[config.mk]
export PLATFORM = ihp-sg13g2
export DESIGN_NAME = panel_char_writer_flat
export DESIGN_NICKNAME = d
export VERILOG_FILES = /design/src/rtl/panel_char_writer_if.sv /design/src/rtl/panel_char_writer.sv /design/src/flat_wrapper.sv
export SDC_FILE = /design/constraint.sdc
export NUM_CORES = 1
export LEC_CHECK = 0
export BUFFER_PORTS_ARGS = -buffer_cell sg13g2_buf_2
export CORE_ASPECT_RATIO = 1.2
export CORE_MARGIN = 20
export CORE_UTILIZATION = 35
export DETAILED_ROUTE_END_ITERATION = 10
export MAX_ROUTING_LAYER = Metal4
export PLACE_DENSITY = 0.58
export SLEW_MARGIN = 5
export SYNTH_ARGS = -nofsm -noshare
export SYNTH_HDL_FRONTEND = slang
export SYNTH_SLANG_ARGS = --single-unit
[constraint.sdc]
create_clock -name clk -period 5 [get_ports clk]
set_input_delay 0.75 -clock clk [delete_from_list [all_inputs] [get_ports clk]]
set_output_delay 0.75 -clock clk [all_outputs]
set_load 0.005 [all_outputs]
[src/rtl/panel_char_writer_if.sv]
// Parallel HD44780 bus plus status, as driven by panel_char_writer.
// master drives, slave observes.
interface panel_char_writer_if;
  logic       lcd_rs;
  logic       lcd_rw;
  logic       lcd_e;
  logic [7:0] lcd_data;
  logic       busy;
  logic       frame_done;

  modport master (
    output lcd_rs, lcd_rw, lcd_e,
    output lcd_data, busy, frame_done
  );
  modport slave (
    input lcd_rs, lcd_rw, lcd_e,
    input lcd_data, busy, frame_done
  );
endinterface

[src/rtl/panel_char_writer.sv]
// Writes eight character slots to line 1 of an HD44780 LCD.
// Runs init once, then redraws only when the slots change.
module panel_char_writer #(
  parameter int POWERUP_CYC    = 1500000,
  parameter int SETUP_CYC      = 5,
  parameter int E_CYC          = 50,
  parameter int CMD_WAIT_CYC   = 5000,
  parameter int CLEAR_WAIT_CYC = 200000
) (
  input  logic       clk,
  input  logic       rst,
  input  logic [8:0] char_0,
  input  logic [8:0] char_1,
  input  logic [8:0] char_2,
  input  logic [8:0] char_3,
  input  logic [8:0] char_4,
  input  logic [8:0] char_5,
  input  logic [8:0] char_6,
  input  logic [8:0] char_7,
  panel_char_writer_if.master lcd
);

  localparam int M1 = (POWERUP_CYC > SETUP_CYC) ?
    POWERUP_CYC : SETUP_CYC;
  localparam int M2 = (E_CYC > CMD_WAIT_CYC) ?
    E_CYC : CMD_WAIT_CYC;
  localparam int M3 = (M1 > M2) ? M1 : M2;
  localparam int MAXC = (M3 > CLEAR_WAIT_CYC) ?
    M3 : CLEAR_WAIT_CYC;
  localparam int CW = $clog2(MAXC + 1);

  localparam logic [CW-1:0] PWR_END = CW'(POWERUP_CYC - 1);
  localparam logic [CW-1:0] SET_END = CW'(SETUP_CYC - 1);
  localparam logic [CW-1:0] E_END   = CW'(E_CYC - 1);
  localparam logic [CW-1:0] CMD_END = CW'(CMD_WAIT_CYC - 1);
  localparam logic [CW-1:0] CLR_END = CW'(CLEAR_WAIT_CYC - 1);

  typedef enum logic [2:0] {
    S_PWR, S_INIT, S_IDLE, S_ADDR, S_CHAR
  } state_t;
  typedef enum logic [1:0] {
    P_SETUP, P_PULSE, P_WAIT
  } phase_t;

  state_t          state, state_n;
  phase_t          phase, phase_n;
  logic [CW-1:0]   cnt, cnt_n;
  logic [2:0]      idx, idx_n;
  logic [7:0][7:0] snap, cur;
  logic            snap_vld;
  logic            load;
  logic            fd, fd_n;
  logic            rs, clr, ph_end, xfer;
  logic [7:0]      cur_b, sb;
  logic            unused_b8;

  assign cur = {char_7[7:0], char_6[7:0],
                char_5[7:0], char_4[7:0],
                char_3[7:0], char_2[7:0],
                char_1[7:0], char_0[7:0]};
  assign unused_b8 = ^{char_0[8], char_1[8],
                       char_2[8], char_3[8],
                       char_4[8], char_5[8],
                       char_6[8], char_7[8]};

  assign xfer = (state == S_INIT) ||
                (state == S_ADDR) ||
                (state == S_CHAR);
  assign rs = (state == S_CHAR);
  assign sb = snap[idx];

  always_comb begin
    cur_b = 8'h00;
    unique case (1'b1)
      (state == S_INIT): begin
        unique case (idx[1:0])
          2'd0: cur_b = 8'h38;
          2'd1: cur_b = 8'h0C;
          2'd2: cur_b = 8'h01;
          default: cur_b = 8'h06;
        endcase
      end
      (state == S_ADDR): cur_b = 8'h80;
      (state == S_CHAR):
        cur_b = (sb == 8'h00) ? 8'h20 : sb;
      default: cur_b = 8'h00;
    endcase
  end

  // Only the clear command needs the long settle time.
  assign clr = !rs && (cur_b == 8'h01);

  always_comb begin
    ph_end = 1'b0;
    unique case (phase)
      P_SETUP: ph_end = (cnt == SET_END);
      P_PULSE: ph_end = (cnt == E_END);
      default: ph_end = (cnt == (clr ? CLR_END : CMD_END));
    endcase
  end

  always_comb begin
    state_n = state;
    phase_n = phase;
    cnt_n   = cnt + CW'(1);
    idx_n   = idx;
    load    = 1'b0;
    fd_n    = 1'b0;
    unique case (state)
      S_PWR: begin
        if (cnt == PWR_END) begin
          state_n = S_INIT;
          phase_n = P_SETUP;
          cnt_n   = '0;
          idx_n   = '0;
        end
      end
      S_IDLE: begin
        cnt_n = '0;
        if (!snap_vld || (cur != snap)) begin
          load    = 1'b1;
          state_n = S_ADDR;
          phase_n = P_SETUP;
          idx_n   = '0;
        end
      end
      default: begin
        if (ph_end) begin
          cnt_n = '0;
          unique case (phase)
            P_SETUP: phase_n = P_PULSE;
            P_PULSE: phase_n = P_WAIT;
            default: begin
              phase_n = P_SETUP;
              idx_n   = idx + 3'd1;
              if (state == S_INIT && idx == 3'd3) begin
                state_n = S_IDLE;
                idx_n   = '0;
              end else if (state == S_ADDR) begin
                state_n = S_CHAR;
                idx_n   = '0;
              end else if (state == S_CHAR &&
                           idx == 3'd7) begin
                state_n = S_IDLE;
                idx_n   = '0;
                fd_n    = 1'b1;
              end
            end
          endcase
        end
      end
    endcase
  end

  always_ff @(posedge clk) begin
    if (rst) begin
      state    <= S_PWR;
      phase    <= P_SETUP;
      cnt      <= '0;
      idx      <= '0;
      snap     <= '0;
      snap_vld <= 1'b0;
      fd       <= 1'b0;
    end else begin
      state <= state_n;
      phase <= phase_n;
      cnt   <= cnt_n;
      idx   <= idx_n;
      fd    <= fd_n;
      if (load) begin
        snap     <= cur;
        snap_vld <= 1'b1;
      end
    end
  end

  assign lcd.lcd_rw     = 1'b0;
  assign lcd.lcd_rs     = rs;
  assign lcd.lcd_data   = xfer ? cur_b : 8'h00;
  assign lcd.lcd_e      = xfer && (phase == P_PULSE);
  assign lcd.busy       = (state != S_IDLE);
  assign lcd.frame_done = fd;

endmodule

[src/flat_wrapper.sv]
// flat-port wrapper written by rule: the top's interface ports become plain ports
module panel_char_writer_flat 
#(
  parameter int POWERUP_CYC    = 1500000,
  parameter int SETUP_CYC      = 5,
  parameter int E_CYC          = 50,
  parameter int CMD_WAIT_CYC   = 5000,
  parameter int CLEAR_WAIT_CYC = 200000
)
  (clk, rst, char_0, char_1, char_2, char_3, char_4, char_5, char_6, char_7, lcd_lcd_rs, lcd_lcd_rw, lcd_lcd_e, lcd_lcd_data, lcd_busy, lcd_frame_done);
  panel_char_writer_if lcd_i ();
  input  logic clk;
  input  logic rst;
  input  logic [8:0] char_0;
  input  logic [8:0] char_1;
  input  logic [8:0] char_2;
  input  logic [8:0] char_3;
  input  logic [8:0] char_4;
  input  logic [8:0] char_5;
  input  logic [8:0] char_6;
  input  logic [8:0] char_7;
  output wire logic [$bits(lcd_i.lcd_rs)-1:0] lcd_lcd_rs;
  output wire logic [$bits(lcd_i.lcd_rw)-1:0] lcd_lcd_rw;
  output wire logic [$bits(lcd_i.lcd_e)-1:0] lcd_lcd_e;
  output wire logic [$bits(lcd_i.lcd_data)-1:0] lcd_lcd_data;
  output wire logic [$bits(lcd_i.busy)-1:0] lcd_busy;
  output wire logic [$bits(lcd_i.frame_done)-1:0] lcd_frame_done;
  assign lcd_lcd_rs = lcd_i.lcd_rs;
  assign lcd_lcd_rw = lcd_i.lcd_rw;
  assign lcd_lcd_e = lcd_i.lcd_e;
  assign lcd_lcd_data = lcd_i.lcd_data;
  assign lcd_busy = lcd_i.busy;
  assign lcd_frame_done = lcd_i.frame_done;
  panel_char_writer #(.POWERUP_CYC(POWERUP_CYC), .SETUP_CYC(SETUP_CYC), .E_CYC(E_CYC), .CMD_WAIT_CYC(CMD_WAIT_CYC), .CLEAR_WAIT_CYC(CLEAR_WAIT_CYC)) u_core (.clk(clk), .rst(rst), .char_0(char_0), .char_1(char_1), .char_2(char_2), .char_3(char_3), .char_4(char_4), .char_5(char_5), .char_6(char_6), .char_7(char_7), .lcd(lcd_i));
endmodule
# Word level (Yosys, flattened, before mapping)
# Cells that the tools add are included.
# op_classes
reduce_logical	20
addsub	2
eq_ne	19
n_lt_le_gt_ge	1
n_shift	0
n_div	0
mul	0
bitwise	1
mux	35
# op_table
operator	count
!= test 64 bit	1
two-way mux 21 bit	2
two-way mux 3 bit	14
one-hot mux 21 bit (2 select lines)	1
binary-select mux 8 bit (select 3 bit)	1
two-way mux 8 bit	3
one-hot mux 8 bit (3 select lines)	1
adder 21 x 1 -> 21 bit, second input constant	1
equality test 21 bit	1
equality test 21 bit, second input constant	1
equality test 21 x 3 -> 1 bit, second input constant	1
equality test 21 x 6 -> 1 bit, second input constant	1
two-way mux 18 bit	1
one-hot mux 6 bit (3 select lines)	1
one-hot mux 3 bit (2 select lines)	2
equality test 3 x 2 -> 1 bit, second input constant	3
equality test 8 x 1 -> 1 bit, second input constant	1
zero test 8 bit	1
one-hot mux 2 bit (2 select lines)	2
OR reduction 8 bit	1
equality test 3 bit, second input constant	2
two-way mux 2 bit	3
AND reduction 5 bit	1
nonzero test 5 bit	1
other kinds (20)	31
# totals
rom_bits	0
out_inout_bits	13
input_bits	74
mem_bits_rw	0
mem_count	0
ff_bits	95
latch_bits	0
word_cells	92

# Longest topological paths before layout
# Gate-level depths: netlist of the first run.
# depth
depth_word	12
ltp_mapped	10

# Least setup slack after synthesis of the first run
# OpenSTA, ideal clock, no wires.
# synth_timing
path_type	flip-flop to output port
from	register u_core.idx[0]
to	output port lcd_lcd_data[5]
t_required_ns	4.250
arrival_time_ns	1.337
stages_incl_launch_ff	10
slack_ns	2.913
path_cell_list	dfrbpq_1 buf_2 buf_2 buf_1 mux4_1 and2_1 a221oi_1 inv_1 a22oi_1 nor2_1
# synth_via
elab_chain_cells	6
word_cells_on_any_way	10
classes_between	eq/ne: 2; mux: 6; reduce/logical: 2
# synth_lines
item	line_no	text
start: declaration	panel_char_writer.sv:48	logic [2:0] idx, idx_n;
start signal: assignment	panel_char_writer.sv:168	idx <= idx_n;
binary-select mux 8 bit (select 3 bit)	panel_char_writer.sv:70	assign sb = snap[idx];
two-way mux 8 bit (implied by the code)	panel_char_writer.sv:70	
zero test 8 bit	panel_char_writer.sv:85	cur_b = (sb == 8'h00) ? 8'h20 : sb;
two-way mux 8 bit	panel_char_writer.sv:85	
one-hot mux 8 bit (3 select lines) *	panel_char_writer.sv:74	unique case (1'b1)
two-way mux 8 bit *	panel_char_writer.sv:179	assign lcd.lcd_data = xfer ? cur_b : 8'h00;
end: declaration	flat_wrapper.sv:25	output wire logic [$bits(lcd_i.lcd_data)-1:0] lcd_lcd_data;
# Mark *: on every way between the ends. The rest lies on a longest branch, timed or not. The select of a mux whose other input is x is not followed.

# Worst setup path in the final report of the first run
# layout_timing
from	register u_core.idx[1]
to	output port lcd_lcd_data[5]
# The elaborated chain is that of the path after synthesis.

==> results of run 1 <==
==> final cells by class <==
class | instances | area (um2) | area share, %
clock buffers | 17 | 749 | 5.89
clock inverters | 1 | 5.44 | 0.0428
inverters | 30 | 163 | 1.28
multi-input cells | 495 | 5420 | 42.6
flip-flops and latches | 95 | 4650 | 36.6
tie cells | 96 | 697 | 5.48
repair buffers | 123 | 1030 | 8.12
==> tightest hold or removal path: stages, from the launching register on <==
cell and delay (ps):
dfrbpq_1 180, nor2_1 60, nor2_1 30
==> state kept, by name, summed over array words and instances, names as in the netlist <==
name,count
u_core.lcd.frame_done,1
u_core.state,3
u_core.idx,3
u_core.phase,2
u_core.cnt,21
u_core.snap,64
u_core.snap_vld,1
==> path summary, 6_finish.rpt <==
check | slack, ps | end
max | 2180 | lcd_lcd_data[5]
max reg2reg | 2590 | u_core.snap[7]$_SDFFE_PP0P_
min reg2reg | 310 | u_core.snap_vld$_SDFFE_PP0P_
min | 310 | u_core.snap_vld$_SDFFE_PP0P_
==> Yosys cell counts (all sizes together) (12+ instances only) <==
cell and n:
o21ai 12, nor2 43, a21oi 76, nand2b 67, nand4 13, nor4 24, mux4 16, nor2b 17
dfrbpq 95, inv 30, nand2 82, buf 45, xnor2 15, xor2 55
==> logic make-up (layout without fill, tap and decap cells) <==
group | after synthesis | after routing | share of synthesized area [%]
simple gates | 292 | 292 | 24.3
xor+xnor | 70 | 70 | 9.55
other cells | 2 | 96 | 0.136
compound gates | 108 | 108 | 9.80
flops | 95 | 95 | 43.8
mux | 25 | 25 | 7.27
buf+inv | 75 | 171 | 5.20
==> routing by layer <==
metal	vias to the layer above	global-route usage [%]	routed length, um
Metal1	2634	-	-
Metal2	2214	18.5	13700
Metal3	57	9.98	9140
Metal4	0	0.0379	412
Metal5	-	-	0
==> cell usage in the layout (no fill, tap or decap), types with 10 or more instances in the layout <==
cell	count
nand2b_1	67
nor2_1	43
nor2b_1	16
buf_16	16
o21ai_1	12
nor3_1	10
nand3_1	11
nand2_1	82
tiehi	95
buf_1	46
mux4_1	16
xnor2_1	15
a22oi_1	11
a21oi_1	76
buf_2	77
nor4_1	22
inv_1	31
nand4_1	13
xor2_1	55
dfrbpq_1	95
==> power groups by stage <==
| stage | clock [mW] | sequential (mW) | combinational, mW |
|---|---|---|---|
| 2_1_floorplan | 0 | 1.04 | 0.0567 |
| 3_5_place_dp | 0 | 1.05 | 0.0903 |
| 3_3_place_gp | 0 | 1.05 | 0.0908 |
| 5_1_grt | 0.759 | 1.04 | 0.101 |
| 4_1_cts | 0.728 | 1.04 | 0.0906 |
| 6_report | 0.715 | 1.04 | 0.0910 |
==> metrics by stage <==
| step | hold slack, ps | cells |
|---|---|---|
| floorplan | 282 | 761 |
| global placement | 297 | 839 |
| detailed placement | 301 | 839 |
| CTS | 310 | 857 |
| global route | 342 | 857 |
| finish | 313 | 857 |
==> impl_metrics.toml, run 1 <==
[setup_path]
rr_worst_depth = 12
crit_path_start_kind = "flop"
r2r_start = "u_core.snap[22]$_SDFFE_PP0P_"
required_ps = 4250
endpoint_kind = "output port"
max_stage_delay_ps = 300
cp_max_fo = 7
crit_start = "u_core.idx[1]$_SDFFE_PP0P_"
crit_cells = 10
crit_slowest_cell = "mux4_1"
critical_path_class = "reg2out"
cp_cell_sequence = "buf_1 -> buf_1 -> mux4_1 -> mux2_1 -> nor4_1 -> a221oi_1 -> inv_1 -> a22oi_1 -> nor2_1 -> buf_2"
cpLargestDelayFamily = "buffers and inverters"
cp.arrival_ps = 2070
worst-path-buf-inv = 4
crit_top_cell = "buf_1"

[timing]
setup-tns-final_ps = 0
fin_skew_ps = 15.2
fin_crit_sh_pct = 56.3
setup_viol = 0
worst_pin_slew_ps = 479
max_slew_margin_pct = 80.9
hold_viol = 0
clock.fmax_mhz = 355
rsz0062_at_grt = "false"
min_period_ps = 2820
fin_ws_ps = 2180
fanout_violations = 1
drv_slew = 0

[cts]
clk_latency_ps = 310
cts_resized = 0
cts_sinks = 95
cts_buffers = 17
root_buffer = "buf_8"
cts_tree = "built"
clockBufferDepth = 2
postCtsSetupRepairBufs = 0
cts_hold_buf = 0
cts-htree-levels = 4
clk_pin_slew_ps = 30

[floorplan]
die_h_um = 231
ios = 87
taps = 0
die_x_um = 199
dieArea_um2 = 46000
fp-row-count = 49
core_area_um2 = 29400
start_util_pct = 36.1

[synthesis]
ys.flop_type = "dfrbpq_1"
netlist.area_leader.share_pct = 43.8
ys_types = 34
synth_area_leaders = "dfrbpq_1 (44%), xor2_1 (7.5%), a21oi_1 (6.5%), mux4_1 (5.7%), nand2b_1 (5.7%)"
synth_area_per_cell_um2 = 15.9
synth_area_leader_cell = "dfrbpq_1"
synth-seq-area-share_pct = 43.8
synth_seq_cells = 95
syn_inst = 667
syn_area_um2 = 10600
synth_warnings = 1

[cells_and_area]
diodes = 0
final_util_pct = 43.2
fillers = 1868
fin_area_um2 = 12700
fin_nets = 932
drive_gt1_share_pct = 11.4
syn2layout_area_growth_pct = 19.5

[flow_run]
drv_cap = 0

[grt]
globalRouteTotalUtil_pct = 9.53
antenna_found_initial = 0
grt_pass1_vias = 5123
grt_pass1_wl_um = 35400
grt_max_degree = 17
grt-ovfl-total = 0

[place]
post-dp-hpwl_um = 18900
post_dp_cell_area_um2 = 12000
portBuffers = 77
gp_congestion = 0.648
post-place-ws_ps = 1970

[drt]
drc = 0
drt-pass1-iter-count = 4
drt_wl_total_um = 23200
drt_iter0_drc = 287
vias = 4905
vias_per_cell = 5.72
ant_nets = 0
wl_per_cell_um = 27.1

[power_and_ir_drop]
total_power_mw = 1.84
power_frac_comb_pct = 4.9
power_density_nw_per_um2 = 145
p_leak_nw = 1080
seqPwrFrac_pct = 56.2
intPower_mw = 1.55
sw_frac_of_total_pct = 15.7
clkPwrFrac_pct = 38.8
netSwitchingPower_mw = 0.290
peakVddDrop_uv = 3440

[min_path]
hold_path_depth = 2
hp-class = "reg2reg"
min_from = "u_core.snap_vld$_SDFFE_PP0P_"

[outcome]
violations = "fanout limit"
status = "complete, but fails checks"
(Power assumes the default switching activity.)
==> run 2, diff against run 1 <==
--- a/config.mk
+++ b/config.mk
@@ -11,7 +11,7 @@
 export CORE_UTILIZATION = 35
 export DETAILED_ROUTE_END_ITERATION = 10
 export MAX_ROUTING_LAYER = Metal4
-export PLACE_DENSITY = 0.58
+export PLACE_DENSITY = 0.6
 export SLEW_MARGIN = 5
 export SYNTH_ARGS = -nofsm -noshare
 export SYNTH_HDL_FRONTEND = slang
==> constraint.sdc (replaced) <==
create_clock -name clk -period 2.4 [get_ports clk]
set_input_delay 0.36 -clock clk [delete_from_list [all_inputs] [get_ports clk]]
set_output_delay 0.36 -clock clk [all_outputs]
set_load 0.005 [all_outputs]
==> impl_metrics.toml, run 2 (synthesis results as in run 1) <==
[floorplan]
ios = 87
taps = 0
die_x_um = 199
core_area_um2 = 29400
start_util_pct = 36.1
dieArea_um2 = 46000
die_h_um = 231
fp-row-count = 49

[power_and_ir_drop]
total_power_mw = 3.83
p_leak_nw = 1090
peakVddDrop_uv = 8620
power_density_nw_per_um2 = 300

[timing]
setup_viol = 0
hold_viol = 0
min_period_ps = 2230
fanout_violations = 1
rsz0062_at_grt = "false"
max_slew_margin_pct = 82.6
fin_crit_sh_pct = 93.0
fin_skew_ps = 16.9
clock.fmax_mhz = 448
setup-tns-final_ps = 0
drv_slew = 0
worst_pin_slew_ps = 435

[min_path]
hold_path_depth = 2
hp-class = "in2reg"

[cells_and_area]
largest_register_ff_count = 64
top_register = "u_core.snap"
most-common-layout-cells = "tiehi (95), dfrbpq_1 (94), nand2_1 (82)"
final_util_pct = 43.5
diodes = 0
top_regs = "u_core.snap x64, u_core.cnt x21"
fin_nets = 936
drive_gt1_share_pct = 12.4
final_common_cell = "tiehi"
syn2layout_area_growth_pct = 20.3
fin_area_um2 = 12800

[grt]
grt_pass1_wl_um = 35100
antenna_found_initial = 0
grt_pass1_vias = 4983
grt-ovfl-total = 0
grt_max_degree = 17
globalRouteTotalUtil_pct = 9.42

[cts]
cts_tree = "built"
cts-htree-levels = 4
clk_pin_slew_ps = 30
cts_sinks = 95
clockBufferDepth = 2
cts_hold_buf = 0
root_buffer = "buf_8"
clk_latency_ps = 310
cts_buffers = 17
postCtsSetupRepairBufs = 0

[setup_path]
crit_slowest_cell = "dfrbpq_1"
ff2ff_setup_slack_ps = 470
max_stage_delay_ps = 360
crit_start = "u_core.idx[1]$_SDFFE_PP0P_"
crit_top_cell = "buf_2"
rr_worst_depth = 10
required_ps = 2040
endpoint = "lcd_lcd_data[5]"
critical_path_class = "reg2out"
cp_max_fo = 8
endpoint_kind = "output port"
reg2reg_to = "u_core.snap[42]$_SDFFE_PP0P_"
cp_cell_sequence = "buf_4 -> buf_2 -> mux4_1 -> mux2_1 -> nor4_1 -> a221oi_1 -> inv_1 -> a22oi_1 -> nor2_1 -> buf_2"
crit_path_start_kind = "flop"
cp.arrival_ps = 1870
r2r_start = "u_core.snap[56]$_SDFFE_PP0P_"

[place]
post-dp-hpwl_um = 18900
gp_congestion = 0.658
post_dp_cell_area_um2 = 12000
portBuffers = 77

[drt]
vias_per_cell = 5.74
drt-pass1-iter-count = 6
drt_wl_total_um = 23100
drc = 0
drt_iter0_drc = 270
wl_per_cell_um = 26.8
ant_nets = 0
vias = 4941

[outcome]
violations = "fanout limit"
status = "complete, but fails checks"

[flow_run]
drv_cap = 0
-- run 2: cell types whose count changed in the layout (fill, tap and decap cells not counted), sizes merged --
cell,before,now
buf,140,144
-- run 2: final cells by class --
class	instances	area, um2
fillers	1832	16600
multi-input cells	495	5420
flip-flops and latches	95	4660
repair buffers	127	1110
clock buffers	17	749
tie cells	96	697
inverters	30	163
clock inverters	1	5.44
-- run 2: how the worst min path moves through the flow --
stage	from	endpoint	slack (ps)
CTS	char_6[1]	u_core.snap[49]$_SDFFE_PP0P_	210
finish	rst	u_core.phase[1]$_SDFFE_PP0P_	230
global placement	u_core.snap_vld$_SDFFE_PP0P_	u_core.snap_vld$_SDFFE_PP0P_	300
floorplan	u_core.snap_vld$_SDFFE_PP0P_	u_core.snap_vld$_SDFFE_PP0P_	280
global route	char_7[6]	u_core.snap[62]$_SDFFE_PP0P_	180
detailed placement	u_core.snap_vld$_SDFFE_PP0P_	u_core.snap_vld$_SDFFE_PP0P_	320
-- run 2: report_power, final --
part | total (mW) | internal [mW] | switching, mW
clock | 1.48 | 0.999 | 0.485
combinational | 0.191 | 0.0817 | 0.109
sequential | 2.16 | 2.15 | 0.00691
-- run 2: timing repair --
item	in CTS	in global routing
gates resized for setup	0	1
endpoints found under the setup margin	0	1
endpoints found under the hold margin	0	0
-- run 2: per-stage QoR --
stage,setup slack [ps],instances,hold slack [ps]
5_1_grt,19.8,861,183
3_3_place_gp,239,843,299
2_1_floorplan,703,761,282
4_1_cts,101,861,207
3_5_place_dp,238,843,317
6_report,168,861,227
-- run 2: per-layer routing --
layer   routed length (um)  global-route usage [%]  part of all wire (%)
Metal5                   0                       -                     0
Metal4                 675                       0                   2.9
Metal3                9210                    9.96                    40
Metal2               13200                    18.2                    57
-- run 2: critical path, delay by kind of cell (launching register included) --
kind	cells	cell delay, ps
AO/OA/AOI/OAI	2	190
buffers and inverters	4	510
flip-flops	1	360
multiplexers	2	310
AND/OR/NAND/NOR	2	210
==> run 3, diff against run 2 <==
--- a/config.mk
+++ b/config.mk
@@ -12,6 +12,7 @@
 export DETAILED_ROUTE_END_ITERATION = 10
 export MAX_ROUTING_LAYER = Metal4
 export PLACE_DENSITY = 0.6
+export REMOVE_ABC_BUFFERS = 1
 export SLEW_MARGIN = 5
 export SYNTH_ARGS = -nofsm -noshare
 export SYNTH_HDL_FRONTEND = slang
==> impl_metrics.toml, run 3 (synthesis results as in run 1) <==
[floorplan]
taps = 0
die_h_um = 231
dieArea_um2 = 46000
fp-row-count = 49
core_area_um2 = 29400
die_x_um = 199
ios = 87
start_util_pct = 36.1

[timing]
hold_viol = 0
min_period_ps = 2210
fin_skew_ps = 5.29
rsz0062_at_grt = "false"
worst_pin_slew_ps = 394
setup_viol = 0
clock.fmax_mhz = 452
fanout_violations = 1
fin_crit_sh_pct = 92.3
drv_slew = 0
max_slew_margin_pct = 84.3

[grt]
grt-ovfl-total = 0
grt_pass1_wl_um = 34600
grt_max_degree = 17
grt_pass1_vias = 5100
globalRouteTotalUtil_pct = 9.23
antenna_found_initial = 0

[power_and_ir_drop]
power_density_nw_per_um2 = 299
peakVddDrop_uv = 18900
p_leak_nw = 1080

[setup_path]
critical_path_class = "reg2out"
cp.arrival_ps = 1850
endpoint_kind = "output port"
ff2ff_setup_slack_ps = 450
crit_path_start_kind = "flop"
r2r_start = "u_core.snap[6]$_SDFFE_PP0P_"
rr_worst_depth = 10
required_ps = 2040
reg2reg_to = "u_core.snap[22]$_SDFFE_PP0P_"
cp_max_fo = 7

[cells_and_area]
final_util_pct = 43.6
largest_register_ff_count = 64
regArea_um2 = 4660
top_regs = "u_core.snap x64, u_core.cnt x21"
final_common_cell = "tiehi"
most-common-layout-cells = "tiehi (95), dfrbpq_1 (94), nand2_1 (82)"
syn2layout_area_growth_pct = 20.5
multi_input_area_um2 = 5420
fillers = 1847
top_register = "u_core.snap"
drive_gt1_share_pct = 12.1
fin_nets = 941
layoutNonFillerInstCount = 866
diodes = 0

[cts]
postCtsSetupRepairBufs = 0
cts-htree-levels = 4
clk_pin_slew_ps = 30
root_buffer = "buf_8"
cts_sinks = 95
cts_hold_buf = 0
cts_resized = 0
cts_tree = "built"
cts_buffers = 17
clockBufferDepth = 2
clk_latency_ps = 300

[drt]
drt_wl_total_um = 22700
vias = 4967
wl_per_cell_um = 26.2
drt-pass1-iter-count = 4
drt_iter0_drc = 301
vias_per_cell = 5.74
drc = 0
ant_nets = 0

[place]
gp_congestion = 0.649
portBuffers = 77
dp_cells = 848
post-dp-hpwl_um = 18300

[outcome]
status = "complete, but fails checks"
violations = "fanout limit"

[flow_run]
drv_cap = 0

[min_path]
hp-class = "in2reg"
hold_path_depth = 3
min_from = "char_4[0]"
holdPathEnd = "u_core.snap[32]$_SDFFE_PP0P_"
[run 3: worst max-delay path by stage]
stage / cells past startpoint / start / end
floorplan: 7 / char_2[6] / u_core.snap[29]$_SDFFE_PP0P_
global placement: 11 / char_2[7] / u_core.snap[15]$_SDFFE_PP0P_
detailed placement: 11 / char_2[4] / u_core.snap[22]$_SDFFE_PP0P_
CTS: 10 / u_core.idx[0]$_SDFFE_PP0P_ / lcd_lcd_data[5]
global route: 9 / u_core.idx[1]$_SDFFE_PP0P_ / lcd_lcd_data[5]
finish: 9 / u_core.idx[1]$_SDFFE_PP0P_ / lcd_lcd_data[5]
[run 3: layout make-up]
class                   count  share of cell area (%)
clock buffers              17                    5.84
clock inverters             1                  0.0425
inverters                  30                    1.27
multi-input cells         495                    42.2
flip-flops and latches     95                    36.3
tie cells                  96                    5.43
repair buffers            132                    8.85
[run 3: per-stage QoR]
step / cell area [um2] / TNS (ps) / hold slack, ps / setup slack, ps / power [mW]
floorplan: 10900 / -51500 / 280 / -876 / 2.27
global placement: 12100 / 0 / 302 / 278 / 2.37
detailed placement: 12100 / 0 / 304 / 282 / 2.36
CTS: 12800 / 0 / 219 / 44.9 / 3.87
global route: 12800 / 0 / 211 / 21.7 / 3.95
finish: 12800 / 0 / 239 / 186 / 3.84
[run 3: metal layers]
| metal | routed length, um | up-vias | track usage, % |
|---|---|---|---|
| Metal2 | 13000 | 2231 | 17.4 |
| Metal3 | 9370 | 80 | 10.1 |
| Metal5 | 0 | - | - |
| Metal4 | 282 | 0 | 0 |
| Metal1 | - | 2656 | - |
[run 3: critical path, stage by stage (launching register included)]
cell and delay [ps]:
dfrbpq_1 310, buf_2 210, mux4_1 220, mux2_1 170, nor4_1 170, a221oi_1 120, inv_1 50, a22oi_1 60
nor2_1 130, buf_2 110
[run 3: where the power goes]
group	internal, mW	switching (mW)
registers	2.15	0.00683
clock network	0.999	0.494
logic	0.0808	0.106
total	3.23	0.607
